--- config.mk ---
export PLATFORM = ihp-sg13g2
export DESIGN_NAME = fb_tap_sequencer
export DESIGN_NICKNAME = d
export VERILOG_FILES = /design/src/rtl/fb_tap_sequencer.sv
export SDC_FILE = /design/constraint.sdc
export NUM_CORES = 2
export LEC_CHECK = 0
export ABC_CLOCK_PERIOD_IN_PS = 2000
export BUFFER_PORTS_ARGS = -buffer_cell sg13g2_buf_2
export CELL_PAD_IN_SITES_DETAIL_PLACEMENT = 1
export CELL_PAD_IN_SITES_GLOBAL_PLACEMENT = 2
export CORE_MARGIN = 20
export CORE_UTILIZATION = 30
export DETAILED_ROUTE_END_ITERATION = 10
export PLACE_DENSITY_LB_ADDON = 0.2
export SYNTH_ARGS = -nofsm -noshare
export SYNTH_HDL_FRONTEND = slang
export SYNTH_SLANG_ARGS = --single-unit
--- constraint.sdc ---
create_clock -name clock -period 2 [get_ports clock]
set_input_delay 0.4 -clock clock [delete_from_list [all_inputs] [get_ports clock]]
set_output_delay 0.4 -clock clock [all_outputs]
set_load 0.02 [all_outputs]
--- src/rtl/fb_tap_sequencer.sv ---
// TAPS-deep signed sample delay line with a decimation phase counter.
// Every DECIM-th accepted sample starts a serial sweep of the line, tap 0 first.
module fb_tap_sequencer #(
  parameter int DATA_W = 13,
  parameter int TAPS   = 119,
  parameter int DECIM  = 60,
  parameter int IDX_W  = $clog2(TAPS),
  parameter int PH_W   = (DECIM > 1) ? $clog2(DECIM) : 1
) (
  input  logic                     clock,
  input  logic                     reset,
  input  logic                     clk_enable,
  input  logic                     flush,
  input  logic signed [DATA_W-1:0] filter_in,
  input  logic                     in_valid,
  output logic                     in_ready,
  output logic signed [DATA_W-1:0] tap_data,
  output logic [IDX_W-1:0]         tap_idx,
  output logic                     tap_valid,
  input  logic                     tap_ready,
  output logic                     tap_last,
  output logic                     frame_start,
  output logic [PH_W-1:0]          phase,
  output logic                     busy
);

  typedef enum logic {
    IDLE  = 1'b0,
    SWEEP = 1'b1
  } state_t;

  localparam logic [IDX_W-1:0] IDX_LAST = IDX_W'(TAPS - 1);
  localparam logic [PH_W-1:0]  PH_LAST  = PH_W'(DECIM - 1);

  state_t                   state;
  state_t                   state_next;
  logic signed [DATA_W-1:0] line [TAPS];
  logic                     accept;
  logic                     transfer;

  // flush overrides everything; accept and transfer are already gated by it
  always_comb begin
    state_next = state;
    in_ready   = 1'b0;
    tap_valid  = 1'b0;
    busy       = 1'b0;
    accept     = 1'b0;
    transfer   = 1'b0;
    case (state)
      IDLE: begin
        in_ready = 1'b1;
        accept   = in_valid && clk_enable && !flush;
        if (accept && (phase == PH_LAST)) state_next = SWEEP;
      end
      SWEEP: begin
        tap_valid = 1'b1;
        busy      = 1'b1;
        transfer  = tap_ready && clk_enable && !flush;
        if (transfer && (tap_idx == IDX_LAST)) state_next = IDLE;
      end
    endcase
    if (flush) state_next = IDLE;
  end

  always_ff @(posedge clock or negedge reset) begin
    if (!reset) begin
      state <= IDLE;
    end else begin
      state <= state_next;
    end
  end

  always_ff @(posedge clock or negedge reset) begin
    if (!reset) begin
      phase   <= '0;
      tap_idx <= '0;
    end else if (flush) begin
      phase   <= '0;
      tap_idx <= '0;
    end else if (accept) begin
      if (phase == PH_LAST) begin
        phase   <= '0;
        tap_idx <= '0;
      end else begin
        phase <= phase + 1'b1;
      end
    end else if (transfer) begin
      tap_idx <= (tap_idx == IDX_LAST) ? '0 : tap_idx + 1'b1;
    end
  end

  // The line only moves on accept, so it is frozen for the whole sweep
  always_ff @(posedge clock or negedge reset) begin
    if (!reset) begin
      for (int i = 0; i < TAPS; i++) line[i] <= '0;
    end else if (flush) begin
      for (int i = 0; i < TAPS; i++) line[i] <= '0;
    end else if (accept) begin
      line[0] <= filter_in;
      for (int i = 1; i < TAPS; i++) line[i] <= line[i-1];
    end
  end

  assign tap_data    = line[tap_idx];
  assign tap_last    = tap_valid && (tap_idx == IDX_LAST);
  assign frame_start = tap_valid && (tap_idx == '0);

endmodule

-- Word level (Yosys, flattened, before mapping)
Cells that the tools add are included.
- flip-flop bits (word level): 1561
- output and inout port bits: 31
- word-level logic and storage cells: 164
- ROM bits: 0
- bits in writable memories: 0
- bits in latches: 0
- memories kept: 0
- input port bits: 19
- $lt $le $gt $ge: 1
- muxes and demuxes: 21
- div/mod/pow operators: 0
- equality and inequality tests: 3
- multiply operators: 0
- bitwise operators: 2
- shifts and indexed selects: 0
- $add $sub $neg: 2
- reduce and logical (&&, ||, !) cells: 13
- operator list (kind ; count):
    1547-bit 2-to-1 mux ; 2
    13-bit binary-select mux with 7-bit select ; 1
    7-bit 2-to-1 mux ; 5
    13-bit 2-to-1 mux ; 2
    6-bit 2-to-1 mux ; 3
    8-bit greater-or-equal comparator, second input constant ; 1
    1-bit logical AND ; 8
    7-bit NOT with 8-bit output ; 1
    7-bit by 1-bit adder with 7-bit output, second input constant ; 1
    7-bit equality test, second input constant ; 1
    7-bit zero test ; 1
    1-bit 2-to-1 mux ; 7
    6-bit by 1-bit adder with 6-bit output, second input constant ; 1
    6-bit equality test, second input constant ; 1
    3-bit by 2-bit inequality test with 1-bit output, second input constant ; 1
    3-bit nonzero test ; 1
    1-bit one-hot mux with 2 select lines ; 1
    2-bit AND reduction ; 1
    2-bit nonzero test ; 1
    1-bit zero test ; 1
    1-bit NOT ; 1

-- Depth between registers and ports, before layout
- depth after elaboration: 6
- mapped depth: 11
- gate-level depth less buffers: 7

-- Worst setup path after synthesis
No wires, ideal clock.
- path type: register to output
- from: register tap_idx[0]
- to: output port tap_data[0]
- setup slack: 228 ps
- data required time: 1600 ps
- data arrival time: 1372 ps
- cell stages (with the launch flop): 9
- cell sequence: dfrbpq_1 buf_8 buf_8 buf_8 buf_4 mux4_1 mux4_1 a22oi_1 a22oi_1
- longest elaborated chain between the ends: 4
- ends and longest elaborated chain (what ; RTL line ; source):
    start, declared ; 18 ; output logic [IDX_W-1:0] tap_idx,
    start signal, assigned ; 88 ; tap_idx <= (tap_idx == IDX_LAST) ? '0 : tap_idx + 1'b1;
    7-bit NOT with 8-bit output (implied by the code) ; 104 ; assign tap_data = line[tap_idx];
    13-bit binary-select mux with 7-bit select ; 104 ;
    13-bit 2-to-1 mux (implied by the code) (2 in a row) ; 104 ;
    end, declared ; 17 ; output logic signed [DATA_W-1:0] tap_data,
No other way between the ends. The select of a mux whose other input is x is not followed.

-- Final worst setup path
- from: register tap_idx[0]
- to: output port tap_data[3]
The elaborated chain is that of the path after synthesis.

==> out/results.txt <==
Vias - 60700
FF-to-FF Start - tap_idx[0]$_DFFE_PN0P_
Vias in the first global route - 66500
Crit-path slowest cell - a22oi_1
Drt first pass iters - 5
Power Density - 433 mW/mm²
Worst EP required - 1.60 ns
R2r setup slk - 0.16 ns
HP Class - input pin to register
Worst slew pin tran - 0.468 ns
Fin. Hold Viols - 0
Crit-path most repeated cell - buf_16
Final #Nets - 9428
Ys flop type - dfrbpq_1
Finished Cell Area - 0.169 mm²
Synthesis-to-finish area growth - 16.5%
Dpl cell area - 0.155 mm²
Hpwl dp - 249000 µm
CP arrival - 2.53 ns
Clk_skew - 0.0158 ns
Max-fanout violation count - 1
Min-delay src - filter_in[4]
Reg2reg end - tap_idx[1]$_DFFE_PN0P_
Hold Path End - line[1538]$_DFFE_PN0P_
Synth Warn # - 1
Worst path max stage delay - 0.38 ns
Final antenna-violating net count - 0
Overflow after GRT - 0
Die W - 735 µm
Metal3 routed WL - 153000 µm
Worst-Skew Late Latency - 0.47 ns
Mapped Area - 0.145 mm²
GPL Wtd Cong - 0.481
Post-Syn Instances - 8082
Worst Setup End Kind - output port
Critical path class - register to output port
# setup viols final - 15
Wire length on Metal4 - 2390 µm
Hold depth - 3
Row Count - 183
Worst path cell trace - buf_16 > buf_16 > buf_16 > mux4_1 > mux2_1 > nand2_2 > nand4_1 > buf_2 > a221oi_1 > a22oi_1 > buf_4 > buf_8
Status - finished with violations
Initial Util - 0.302
Worst R2R Path Depth - 14
Worst-path fanout max - 6
Tmin final - 2.93 ns
RSZ-0062 raised after global routing - true
#FFs+latches synth - 1561
Setup crit start kind - register
CTS buffer count - 245
Syn nets - 8101
Post-synth top area share - 0.527
MaxCap Viol Count - 0
CTS H-tree lvls - 5
GRT Total Usage - 0.0769
Pre-CTS setup slack - -0.891 ns
Seq/Total Area, Yosys - 0.527
Share of post-route cells with drive strength above 1 - 0.108
Largest cells by area after synthesis - dfrbpq_1 53%, o21ai_1 10%, nand2b_1 10%
# Taps - 0
Drt drc - 0
First-pass GRT wire length - 501000 µm
Setup ws final - -0.928 ns
Top cell type by total area after synthesis - dfrbpq_1
CTS root buf - buf_16
Routed WL per cell - 35.3 µm
Worst path buffer plus inverter count - 6
Initial DRC count - 2300
Maximum VDD drop - 11700 µV
Synth cell types - 41
Die area - 0.541 mm²
Buffers on Ports - 49
Worst path depth - 12
Reg clk slew, reported paths - 0.03 ns
Wl on Metal2 - 177000 µm
Clock Tree Buf Depth - 4
Core area - 0.481 mm²
Tcrit/Tclk final - 1.46
Initial antenna violation count - 3
Relative slew slack - 0.813
Post-Route WL - 333000 µm
Failing checks - fanout limit, setup timing
Vias/cell - 6.44
Pin count of the biggest net entering global routing - 17
FMAX - 0.341 GHz
Static leakage - 19.9 µW
Die Ht - 735 µm
Final Slew Violations - 0
I/O pin total - 50
# clock sinks - 1561
Largest delay contributor family on the critical path - buffers and inverters
CTS tree - built
Syn avg cell area - 17.9 µm²
cell type report:
class | count | area, µm²
sequential | 1561 | 76500
inverter | 11 | 96.2
clock inverter | 1 | 5.44
multi-input combinational | 5788 | 60900
fill | 32600 | 312000
antenna | 1 | 5.44
clock buffer | 250 | 11300
timing repair buffer | 1802 | 20000
logic make-up (layout without fill, tap and decap cells):
| logic type | Yosys count | in the layout | synth area share |
|---|---|---|---|
| multiplexers | 497 | 497 | 0.104 |
| other | 0 | 1 | 0 |
| AND/OR/NAND/NOR | 3452 | 3452 | 0.196 |
| flip-flops | 1561 | 1561 | 0.527 |
| XOR/XNOR | 9 | 9 | 0.000901 |
| buffers and inverters | 733 | 2064 | 0.0540 |
| AO/OA/AOI/OAI | 1830 | 1830 | 0.118 |
routing by layer:
metal	GRT usage	part of all wire
Metal4	0.000368	0.0072
Metal3	0.130	0.46
Metal2	0.181	0.53
Metal5	0	0
worst max-delay path by stage:
stage / start / endpoint / slack [ns]
global placement: tap_idx[2]$_DFFE_PN0P_ / tap_data[4] / -0.86
finish: tap_idx[0]$_DFFE_PN0P_ / tap_data[3] / -0.93
CTS: tap_idx[2]$_DFFE_PN0P_ / tap_data[3] / -1.21
global route: tap_idx[0]$_DFFE_PN0P_ / tap_data[3] / -1.27
floorplan: tap_idx[0]$_DFFE_PN0P_ / tap_data[0] / 0.23
detailed placement: tap_idx[0]$_DFFE_PN0P_ / tap_data[4] / -0.89
through the flow:
stage | hold WS [ns] | instances | TNS (ns) | utilization | total power, µW
detailed placement | 0.285 | 9093 | -6.90 | 0.321 | 45200
CTS | 0.00718 | 9394 | -13.63 | 0.349 | 73500
finish | 0.166 | 9414 | -9.84 | 0.351 | 73100
floorplan | 0.262 | 8082 | 0 | - | 43900
global placement | 0.268 | 9087 | -6.30 | 0.321 | 45200
global route | 0.0452 | 9413 | -14.33 | 0.351 | 74800
cells in the mapped netlist, types with 2 or more instances:
cell type  count
inv_1          9
o21ai_1     1619
buf_2        363
buf_4         40
mux4_1       302
a21oi_1       75
or2_1          5
xor2_1         3
a21o_1         3
nand4_1       33
a22oi_1       74
nand2_1     1654
nor4_1         2
and2_1        31
nand2b_1    1594
nor2_1        34
or3_1         11
nand2_2        4
nor2_2         3
nand3_1       49
buf_16         4
nand3b_1       5
mux2_1       195
buf_1        228
xnor2_1        6
a221oi_1      58
and3_1         3
nor2b_2        2
dfrbpq_1    1561
nor3_1         7
buf_8         87
and4_1         3
nor2b_1        7
where the power goes:
| part | switching [µW] | internal (µW) | total [µW] |
|---|---|---|---|
| clock | 9970 | 18200 | 28200 |
| combinational | 1480 | 1090 | 2570 |
| sequential | 20.4 | 42300 | 42300 |
| total | 11500 | 61600 | 73100 |
registers in the layout (all words and copies together) (netlist names):
name,cells
line,1547
tap_idx,7
phase,6
state,1
cells in the final DEF (no fill, tap or decap), drive strengths merged:
| master | n |
|---|---|
| or2 | 5 |
| and4 | 3 |
| or4 | 1 |
| and3 | 4 |
| a21o | 3 |
| dfrbpq | 1561 |
| a221oi | 58 |
| xnor2 | 6 |
| and2 | 32 |
| xor2 | 3 |
| nor4 | 3 |
| nand4 | 33 |
| inv | 12 |
| nand2b | 1594 |
| mux2 | 195 |
| or3 | 11 |
| a21oi | 76 |
| dlygate4sd3 | 10 |
| nor2b | 9 |
| buf | 2042 |
| nand3b | 5 |
| o21ai | 1619 |
| nor3 | 8 |
| mux4 | 302 |
| antennanp | 1 |
| nand3 | 49 |
| nand2 | 1658 |
| a22oi | 74 |
| nor2 | 37 |
worst min-delay path, cell delays in order:
cell and delay [ns]:
buf_2 0.06, nand2_1 0.08, o21ai_1 0.05
repair_timing:
item                                    CTS  global route
hold endpoints to repair                 10             0
endpoints found under the setup margin   18            17
pin swaps                                68            66
hold buffers                             10             0
setup buffers                            50            28
resized for setup                       186            96
gates cloned                              0             0
(Power assumes the default switching activity.)
